[src/rtl/regfile_wb_arbiter.sv]
// regfile_wb_arbiter: shares the register-file write port between ALU and load writeback with anti-starvation
module regfile_wb_arbiter #(
  parameter int DATA_W   = 32,
  parameter int ADDR_W   = 5,
  parameter int MAX_WAIT = 3
) (
  input  logic              clk,
  input  logic              rst,
  input  logic              alu_valid,
  input  logic [ADDR_W-1:0] alu_rd,
  input  logic [DATA_W-1:0] alu_data,
  output logic              alu_ready,
  input  logic              mem_valid,
  input  logic [ADDR_W-1:0] mem_rd,
  input  logic [DATA_W-1:0] mem_data,
  output logic              mem_ready,
  output logic              reg_write,
  output logic [ADDR_W-1:0] rd,
  output logic [DATA_W-1:0] write_data,
  output logic              grant_src,
  output logic              alu_starved
);
  localparam int CW = $clog2(MAX_WAIT + 1);
  localparam logic [CW-1:0] MAXW = CW'(MAX_WAIT);
  logic [CW-1:0] wait_cnt, wait_nxt;
  logic starve;
  // Loads win by default; a saturated wait counter hands the port to the ALU
  always_comb begin
    starve    = wait_cnt == MAXW;
    alu_ready = !rst && alu_valid && (!mem_valid || starve);
    mem_ready = !rst && mem_valid && !(alu_valid && starve);
    wait_nxt  = alu_ready ? '0 : alu_valid ? (starve ? MAXW : wait_cnt + 1'b1) : '0;
  end
  // Register the accepted write; x0 targets complete but never assert the write enable
  always_ff @(posedge clk) begin
    if (rst) begin
      reg_write   <= 1'b0;
      rd          <= '0;
      write_data  <= '0;
      grant_src   <= 1'b0;
      wait_cnt    <= '0;
      alu_starved <= 1'b0;
    end else begin
      reg_write   <= alu_ready ? alu_rd != '0 : mem_ready && mem_rd != '0;
      rd          <= alu_ready ? alu_rd : mem_ready ? mem_rd : rd;
      write_data  <= alu_ready ? alu_data : mem_ready ? mem_data : write_data;
      grant_src   <= alu_ready ? 1'b0 : mem_ready ? 1'b1 : grant_src;
      wait_cnt    <= wait_nxt;
      alu_starved <= wait_nxt == MAXW;
    end
  end
endmodule
[config.mk]
export PLATFORM = asap7
export DESIGN_NAME = regfile_wb_arbiter
export DESIGN_NICKNAME = d
export VERILOG_FILES = /design/src/rtl/regfile_wb_arbiter.sv
export SDC_FILE = /design/constraint.sdc
export NUM_CORES = 1
export LEC_CHECK = 0
export ABC_CLOCK_PERIOD_IN_PS = 170
export BUFFER_PORTS_ARGS = -buffer_cell BUFx2_ASAP7_75t_R
export CAP_MARGIN = 20
export CORE_UTILIZATION = 52
export CORNER = BC
export DETAILED_ROUTE_END_ITERATION = 12
export PLACE_DENSITY = 0.87
export SLEW_MARGIN = 20
export SYNTH_ARGS = -nofsm -noshare
export SYNTH_HDL_FRONTEND = slang
export SYNTH_SLANG_ARGS = --single-unit
[constraint.sdc]
# times in ps, capacitances in fF
create_clock -name clk -period 170 [get_ports clk]
set_input_delay 25.5 -clock clk [delete_from_list [all_inputs] [get_ports clk]]
set_output_delay 25.5 -clock clk [all_outputs]
set_load 2 [all_outputs]
==> results.ini, run 1 <==
[placed_design]
placed_cells = 452
post-place-ws_ps = 13.6
place.gp.congestion = 0.565
port_buffers = 119
dp_hpwl_um = 734

[floorplan]
design.die.area_um2 = 126
coreArea_um2 = 81.8
row_count = 33
die_x_um = 11.2
start_util = 0.541
ios = 120
die_height_um = 11.2

[sta]
tns_ps = -14.9
rsz0062_at_grt = yes
hold_violations = 0
setup_violations = 1
layout_setup_ws_ps = -14.9
relSlewSlack = 0.730
min_period_ps = 185
period_share = 1.09
fmax_mhz = 5410
slew_violations = 0
worstMarginPinSlew_ps = 86.4
skew_ps = 2.69

[worst_setup_path]
startpoint_type = register
r2r_setup_slack_ps = 11
r2r-end = rd[1]
endpoint_kind = primary output
worst-path-max-fanout = 3
r2r-start = wait_cnt[1]
critPathRequiredTime_ps = 145
cp.arrival_ps = 159
rr_worst_depth = 5
critPathKind = reg2out

[power]
power.density_nw_per_um2 = 17400
power.leakage_nw = 26.2
peakVddDrop_mv = 5.90

[route]
wirelength_um = 934
dr.pass1.iters = 4
dr_total_vias = 3229
vias_per_cell = 6.96
drtIter0Drc = 36
m2Wirelength_um = 308
m4_length_um = 96
wl_per_cell_um = 2.01
drcViolationCount = 0
ant_nets = 0
dr_wl_m3_um = 439

[clocking]
cts_buffer_depth = 2
numCtsBuffers = 5
ctsHoldBuffers = 0
clk-insertion-delay-late_ps = 39
cts_max_level = 2
clkTransAtPathRegs_ps = 27
cts_tree = done
cts.sinks = 42
root_buffer = BUFx2

[grt]
overflow = 0
grt_pass1_vias = 3300
grt_max_degree = 52
grt_pass1_wl_um = 1470
track_usage = 0.0911

[synth]
synth_warnings = 1
synthTopCellsByCount = OA31x2, DFFHQNx1, INVx1, AND4x1, AOI21x1
yosysMostFrequentCell = OA31x2
synth-compound-area-share = 0.478
ys.flop_type = DFFHQNx1
synth_comb_area_leader = compound AO/OA/AOI/OAI gates
syn_nets = 365
synthAdderAreaFrac = 0
synth-simple-area-share = 0.105
syn_area_um2 = 44.3
synthTopCellsByArea = OA31x2, DFFHQNx1, AOI21x1
netlist.area_leader.share = 0.365
synthCells = 287
async_reset_ff_frac = 0
synth_xor_area_frac = 0.00362
synth_area_per_cell_um2 = 0.154
netlist.top_cell.by_area = OA31x2
ys_ff_latch = 42
seq_area_frac_synth = 0.277
ys_types = 21

[job]
drv_cap = 0

[layout]
seqCellArea_um2 = 12.2
n_antenna_cell = 0
multi_input_area_um2 = 26.0
layout.nets = 475
drive_gt1_frac = 0.583
synthToLayoutAreaGrowth_pct = 22.6
final_cells = 464
fillers = 392

[hold_path]
hold_path_class = in2reg
hold_depth = 2
min_from = mem_valid
holdPathEnd = wait_cnt[1]

[status]
violations = setup timing
outcome = complete, but fails checks

sequential cells by signal (all words and copies together) (netlist names):
register and flops:
write_data 32, rd 5, wait_cnt 2, alu_starved 1, grant_src 1, reg_write 1
worst max path at each step:
stage	startpoint	end	slack, ps	cells after the start
after floorplan	wait_cnt[1]	write_data[21]	14	5
final	wait_cnt[1]	mem_ready	-15	4
after CTS	wait_cnt[0]	mem_ready	-16	4
after global placement	mem_valid	write_data[31]	17	5
after detailed placement	mem_valid	write_data[22]	14	5
after global routing	wait_cnt[0]	mem_ready	-20	4
power by group:
group	switching, mW	leakage [nW]	internal (mW)
logic	0.144	19.0	0.157
clock network	0.122	0.576	0.101
registers	0.0227	6.62	0.399
total	0.289	26.2	0.658
through the flow:
stage,instance area (um^2),utilization,total power [mW],hold WS [ps]
finish,54.3,0.664,0.947,2.05
global placement,53.2,0.650,0.731,44.8
floorplan,44.3,-,0.655,25.6
CTS,54.4,0.665,0.953,0.909
global route,54.3,0.664,0.975,0.351
detailed placement,53.2,0.650,0.736,46.1
kinds of logic (layout without fill, tap and decap cells):
logic type | Yosys count | after routing
simple gates | 46 | 46
compound gates | 117 | 117
flops | 42 | 42
xor+xnor | 1 | 1
buf+inv | 81 | 192
metal layers:
metal,share of wire,GRT usage,vias up
M1,-,-,1277
M4,0.10,0.0297,95
M7,0,0,-
M5,0.095,0.0560,0
M6,0,0,0
M2,0.33,0.182,1616
M3,0.47,0.179,241
critical path: stages (launching register included):
cell      delay (ps)
DFFHQNx1          47
BUFx3             18
OR2x2             15
OA211x2           24
BUFx3             16
cells in the final DEF (no fill, tap or decap):
cell type,count
NOR2x1,1
INVx3,1
AOI21x1,37
OA31x2,74
INVx1,42
XOR2x2,1
BUFx4f,1
AND3x1,1
AND2x2,1
AO22x1,1
OA21x2,3
BUFx3,14
BUFx24,1
OA211x2,1
BUFx6f,8
OAI21x1,1
BUFx2,124
OR2x2,2
DFFHQNx1,42
OR5x1,2
BUFx12,1
AND4x1,39
final cells by class:
class	instances	share of cell area
clock buffer	8	0.0145
inverter	43	0.0352
multi-input combinational	164	0.479
sequential	42	0.226
tap	66	0.0355
timing repair buffer	141	0.211
repair_timing:
item | CTS | global route
setup buffers | 4 | 0
endpoints found under the setup margin | 2 | 2
gates resized for setup | 2 | 0
gates cloned | 1 | 0
pin swaps | 1 | 1
(Power assumes the default switching activity.)
==> run 2, diff against run 1 <==
==> config.mk (replaced) <==
export PLATFORM = asap7
export DESIGN_NAME = regfile_wb_arbiter
export DESIGN_NICKNAME = d
export VERILOG_FILES = /design/src/rtl/regfile_wb_arbiter.sv
export SDC_FILE = /design/constraint.sdc
export NUM_CORES = 1
export LEC_CHECK = 0
export ABC_CLOCK_PERIOD_IN_PS = 160
export BUFFER_PORTS_ARGS = -buffer_cell BUFx3_ASAP7_75t_R
export CAP_MARGIN = 20
export CORE_UTILIZATION = 47
export CORNER = BC
export DETAILED_ROUTE_END_ITERATION = 12
export PLACE_DENSITY = 0.84
export SLEW_MARGIN = 20
export SYNTH_ARGS = -nofsm -noshare
export SYNTH_HDL_FRONTEND = slang
export SYNTH_SLANG_ARGS = --single-unit
==> constraint.sdc (replaced) <==
# times in ps, capacitances in fF
create_clock -name clk -period 160 [get_ports clk]
set_input_delay 24 -clock clk [delete_from_list [all_inputs] [get_ports clk]]
set_output_delay 24 -clock clk [all_outputs]
set_load 2 [all_outputs]
==> results.ini, run 2 (same netlist as run 1, synthesis figures left out) <==
[route]
wl_per_cell_um = 2.13  ; +5.7%
vias_per_cell = 7.04  ; +1.2%
dr_total_vias = 3393  ; +5.1%
wirelength_um = 1030  ; +9.9%
dr_wl_m3_um = 506  ; +15%
dr.pass1.iters = 4  ; unchanged
top_layer_used = M5
m2Wirelength_um = 334  ; +8.4%
drtIter0Drc = 75  ; +110%
drcViolationCount = 0  ; unchanged
m4_length_um = 94  ; -2.1%
ant_nets = 0  ; unchanged

[worst_setup_path]
worst-path-max-fanout = 3  ; unchanged
critPathKind = reg2out
endpoint_kind = primary output
critPathRequiredTime_ps = 136  ; -8 ps
startpoint_type = register
cp.arrival_ps = 161  ; +2 ps

[clocking]
numCtsBuffers = 5  ; unchanged
clkTransAtPathRegs_ps = 30  ; +4 ps
root_buffer = BUFx2
cts_tree = done
cts.sinks = 42  ; unchanged
cts_buffer_depth = 2  ; unchanged
clk-insertion-delay-late_ps = 40  ; about the same
cts_max_level = 2  ; unchanged

[sta]
relSlewSlack = 0.784  ; +0.0540
slew_violations = 0  ; unchanged
fmax_mhz = 5410
whs_ps = 5.83  ; +3.78 ps
setup_violations = 35  ; +34
rsz0062_at_grt = yes
layout_setup_ws_ps = -25.0  ; -10.1 ps
period_share = 1.16
hold_violations = 0  ; unchanged
skew_ps = 2.87  ; +0.185 ps
tns_ps = -566  ; -551 ps
min_period_ps = 185
worstMarginPinSlew_ps = 69.1  ; -17.3 ps

[layout]
fillers = 452  ; +15%
top_regs = write_data (32), rd (5), wait_cnt (2)
layout_commonest_cell = BUFx3
synthToLayoutAreaGrowth_pct = 32.6
largest_register_ff_count = 32  ; unchanged
drive_gt1_frac = 0.600  ; +0.0166
largest-register = write_data
n_antenna_cell = 0  ; unchanged
layout.nets = 489  ; +2.9%
mostFrequentLayoutCells = BUFx3, OA31x2, INVx1

[grt]
grt_pass1_wl_um = 1540  ; +4.6%
grt_pass1_vias = 3333  ; +1.0%
overflow = 0  ; unchanged
track_usage = 0.0865  ; -0.00452
grt_max_degree = 52  ; unchanged

[floorplan]
die_x_um = 11.7  ; +4.3%
row_count = 35  ; +6.1%
start_util = 0.485  ; -0.0566
die_height_um = 11.7  ; +4.3%
coreArea_um2 = 91.3  ; +12%
ios = 120  ; unchanged
design.die.area_um2 = 137  ; +8.7%

[placed_design]
post-place-ws_ps = 2.50  ; -11.1 ps
dp_hpwl_um = 766  ; +4.3%
place.gp.congestion = 0.567  ; +0.46%
port_buffers = 119  ; unchanged

[power]
power.density_nw_per_um2 = 19400  ; +11%
power.leakage_nw = 31.5  ; +20%
peakVddDrop_mv = 6.90  ; +17%

[status]
outcome = complete, but fails checks
violations = setup timing

[hold_path]
hold_path_class = in2reg

[job]
drv_cap = 0  ; unchanged

==> run 2: worst max-delay path: stages, from the launching register on <==
cell	delay, ps
DFFHQNx1	48
BUFx3	18
OR2x2	16
OA211x2	23
BUFx3	15
==> run 2: final timing paths <==
| kind | startpoint | endpoint | slack (ps) | cells past startpoint |
|---|---|---|---|---|
| worst min-delay path | alu_data[20] | write_data[20] | 6 | 3 |
| worst max-delay path | wait_cnt[0] | mem_ready | -25 | 4 |
| worst max register to register | wait_cnt[1] | write_data[25] | -21 | 7 |
| worst min register to register | grant_src | grant_src | 47 | 2 |
==> run 2: cell type report <==
type                    instances  area [um^2]  area share
flip-flops and latches         42         12.3       0.209
clock buffers                   8         1.15      0.0196
well taps                      70         2.04      0.0348
repair buffers                155         15.4       0.262
multi-input cells             164         26.0       0.443
inverters                      43         1.91      0.0325
==> run 2: per-stage QoR <==
stage | instance area (um^2) | cells | utilization | power, mW
floorplan | 44.3 | 287 | - | 0.696
global placement | 55.2 | 457 | 0.604 | 0.809
detailed placement | 55.2 | 457 | 0.604 | 0.813
CTS | 57.2 | 472 | 0.626 | 1.13
global route | 58.7 | 482 | 0.643 | 1.17
finish | 58.7 | 482 | 0.643 | 1.14
==> run 2: layer usage <==
layer	vias up	GRT usage
M5	0	0.0453
M7	-	0
M3	243	0.185
M2	1755	0.162
M4	90	0.0285
M1	1305	-
M6	0	0
==> run 2: what timing repair did <==
action                                  4_1_cts  5_1_grt
cloned                                        1        6
pin swaps                                     1        6
setup buffers                                 5        5
endpoints found under the setup margin        2       39
resized for setup                             5       19
endpoints found under the hold margin         2        0
hold buffers                                  1        0
==> run 2: where the power goes <==
| group | total, mW | leakage (nW) | internal (mW) | switching [mW] |
|---|---|---|---|---|
| clock | 0.321 | 0.989 | 0.183 | 0.138 |
| sequential | 0.449 | 6.66 | 0.424 | 0.0247 |
| combinational | 0.371 | 23.8 | 0.210 | 0.161 |
| total | 1.14 | 31.5 | 0.817 | 0.324 |
==> run 3, diff against run 2 <==
--- a/config.mk
+++ b/config.mk
@@ -5,13 +5,14 @@
 export SDC_FILE = /design/constraint.sdc
 export NUM_CORES = 1
 export LEC_CHECK = 0
+export ABC_AREA = 1
 export ABC_CLOCK_PERIOD_IN_PS = 160
 export BUFFER_PORTS_ARGS = -buffer_cell BUFx3_ASAP7_75t_R
 export CAP_MARGIN = 20
-export CORE_UTILIZATION = 47
+export CORE_UTILIZATION = 45
 export CORNER = BC
 export DETAILED_ROUTE_END_ITERATION = 12
-export PLACE_DENSITY = 0.84
+export PLACE_DENSITY = 0.83
 export SLEW_MARGIN = 20
 export SYNTH_ARGS = -nofsm -noshare
 export SYNTH_HDL_FRONTEND = slang
==> results.ini, run 3 <==
[status]
outcome = complete, but fails checks
violations = setup timing

[power]
pwr-share-comb = 0.371  ; +0.046
pwr-share-seq = 0.418  ; +0.024
clock_power_share = 0.211  ; -0.070
p_sw_mw = 0.340  ; +5.1%
power.density_nw_per_um2 = 18800  ; -3.3%
p_sw_frac = 0.325  ; +0.0418
peakVddDrop_mv = 5.28  ; -24%
intPower_mw = 0.705  ; -14%
report.power.total_mw = 1.04  ; -8.4%
power.leakage_nw = 30.9  ; -2.0%

[sta]
hold_violations = 0  ; unchanged
slew_violations = 0  ; unchanged
period_share = 1.13  ; -0.0216
min_period_ps = 182  ; -3.45 ps
fmax_mhz = 5510  ; +1.9%
layout_setup_ws_ps = -21.5  ; +3.45 ps
skew_ps = 2.70  ; -0.172 ps
tns_ps = -30.4  ; +536 ps
rsz0062_at_grt = yes
relSlewSlack = 0.656  ; -0.128
setup_violations = 2  ; -94%
whs_ps = 2.48  ; -3.36 ps
worstMarginPinSlew_ps = 110  ; +41.0 ps

[synth]
ys.flop_type = DFFHQNx1
netlist.area_leader.share = 0.336  ; -0.0298
synthTopCellsByArea = DFFHQNx1, AOI21x1, OAI21x1
synth_warnings = 1  ; unchanged
synth_area_per_cell_um2 = 0.130  ; -16%
syn_area_um2 = 36.5  ; -18%
ys_types = 19  ; -9.5%
ys_ff_latch = 42  ; unchanged
synthCells = 280  ; -2.4%
synthTopCellsByCount = AOI21x1, OAI21x1, INVx1, DFFHQNx1, BUFx2
async_reset_ff_frac = 0  ; unchanged
netlist.top_cell.by_area = DFFHQNx1
syn_nets = 358  ; -1.9%
seq_area_frac_synth = 0.336  ; +0.0591

[worst_setup_path]
critPathRequiredTime_ps = 136  ; about the same
cp_num_cells = 5  ; +1
path_delay_family = buffers and inverters
r2r-end = write_data[12]
endpoint_kind = primary output
rr_worst_depth = 7  ; unchanged
worst-path-max-fanout = 2  ; -1
critPathKind = reg2out
cp.arrival_ps = 158  ; -3 ps
slowest_delay_ps = 43  ; -4 ps
r2r_setup_slack_ps = 0.07  ; +22 ps
path_cells = INVx1 -> NAND2x1 -> AOI21x1 -> BUFx24 -> BUFx6f
startpoint = wait_cnt[0]
startpoint_type = register
cp_slowest_cell = DFFHQNx1
critPathCapture = alu_ready
r2r-start = wait_cnt[0]
path_buf_inv = 3  ; +1

[layout]
fillers = 415  ; -8.2%
largest-register = write_data
n_antenna_cell = 0  ; unchanged
layout_commonest_cell = BUFx3
final_cells = 550  ; +14%
drive_gt1_frac = 0.488  ; -0.112
mostFrequentLayoutCells = BUFx3, BUFx2, AOI21x1, OAI21x1, INVx1
largest_register_ff_count = 32  ; unchanged
final_area_um2 = 55.6  ; -5.3%
top_regs = write_data (32), rd (5), wait_cnt (2)
layout.nets = 561  ; +15%
multi_input_area_um2 = 19.2  ; -26%
seqCellArea_um2 = 12.2  ; -0.12%
synthToLayoutAreaGrowth_pct = 52.5

[floorplan]
die_height_um = 11.0  ; -6.0%
row_count = 33  ; -5.7%
die_x_um = 11.0  ; -6.0%
ios = 120  ; unchanged
start_util = 0.457  ; -0.0280
design.die.area_um2 = 121  ; -12%
coreArea_um2 = 79.9  ; -13%

[route]
drcViolationCount = 0  ; unchanged
drtIter0Drc = 36  ; -52%
m2Wirelength_um = 318  ; -4.8%
dr_total_vias = 3308  ; -2.5%
ant_nets = 0  ; unchanged
dr_wl_m3_um = 479  ; -5.3%
wl_per_cell_um = 1.72  ; -19%
vias_per_cell = 6.01  ; -15%
wirelength_um = 948  ; -7.6%
dr.pass1.iters = 3  ; -1
m4_length_um = 65  ; -31%

[hold_path]
hold_path_class = in2reg
hold_depth = 4  ; +1

[clocking]
numCtsBuffers = 5  ; unchanged
clk-insertion-delay-late_ps = 39  ; about the same
cts_buffer_depth = 2  ; unchanged
root_buffer = BUFx2
cts_tree = done
clkTransAtPathRegs_ps = 30  ; about the same
cts_max_level = 2  ; unchanged
cts.sinks = 42  ; unchanged

[placed_design]
placed_area_um2 = 47.8  ; -13%
place.gp.congestion = 0.520  ; -8.3%
dp_hpwl_um = 634  ; -17%
placed_cells = 454  ; -0.66%
port_buffers = 119  ; unchanged

[grt]
grt_max_degree = 39  ; -25%
grt_pass1_vias = 3517  ; +5.5%
track_usage = 0.0991  ; +0.0125
grt_pass1_wl_um = 1560  ; +1.8%
overflow = 0  ; unchanged

[job]
drv_cap = 0  ; unchanged

-- run 3: metrics by stage --
stage	worst slack (ps)	utilization
after global placement	13.4	0.599
final	-21.5	0.696
after CTS	-24.9	0.684
after floorplan	18.1	-
after global routing	-27.2	0.696
after detailed placement	11.1	0.599
-- run 3: cell type report --
cell class | count | share of cell area
repair buffers | 219 | 0.348
multi-input cells | 167 | 0.345
clock buffers | 8 | 0.0128
well taps | 66 | 0.0346
flip-flops and latches | 42 | 0.220
inverters | 48 | 0.0393
-- run 3: what timing repair did --
action | CTS | global route
gates resized for setup | 2 | 5
setup buffers | 3 | 8
gates cloned | 1 | 2
pin swaps | 2 | 2
setup endpoints to repair | 2 | 31
hold buffers | 75 | 0
hold endpoints to repair | 39 | 0
-- run 3: power by group through the flow --
stage | Sequential [mW] | Clock [mW] | Combinational, mW
floorplan | 0.450 | 0 | 0.208
global placement | 0.451 | 0 | 0.330
detailed placement | 0.451 | 0 | 0.333
CTS | 0.436 | 0.223 | 0.380
global route | 0.438 | 0.231 | 0.404
finish | 0.436 | 0.221 | 0.387
-- run 3: how the worst min path moves through the flow --
stage                       startpoint             end  slack [ps]
after global placement    mem_data[26]  write_data[26]          36
after detailed placement  mem_data[26]  write_data[26]          36
after floorplan              mem_rd[0]           rd[0]          24
final                     mem_data[17]  write_data[17]           2
after CTS                 mem_data[28]  write_data[28]           2
after global routing      mem_data[30]  write_data[30]           1
-- run 3: cells by family after synthesis --
family	count (synthesis)	synth area share
buf+inv	71	0.137
simple gates	12	0.0328
flops	42	0.336
compound gates	155	0.494
-- run 3: worst register-to-register path, stage by stage (launching register included) --
cell and delay [ps]:
DFFHQNx1 43, INVx1 13, NAND2x1 10, AOI21x1 17, BUFx3 23, BUFx2 24
AOI21x1 10, AOI21x1 9
-- run 3: layer usage --
metal | up-vias | global-route usage | part of all wire
M5 | 0 | 0.0546 | 0.089
M7 | - | 0 | 0
M2 | 1695 | 0.201 | 0.34
M3 | 199 | 0.203 | 0.51
M1 | 1335 | - | -
M4 | 79 | 0.0248 | 0.069
M6 | 0 | 0 | 0
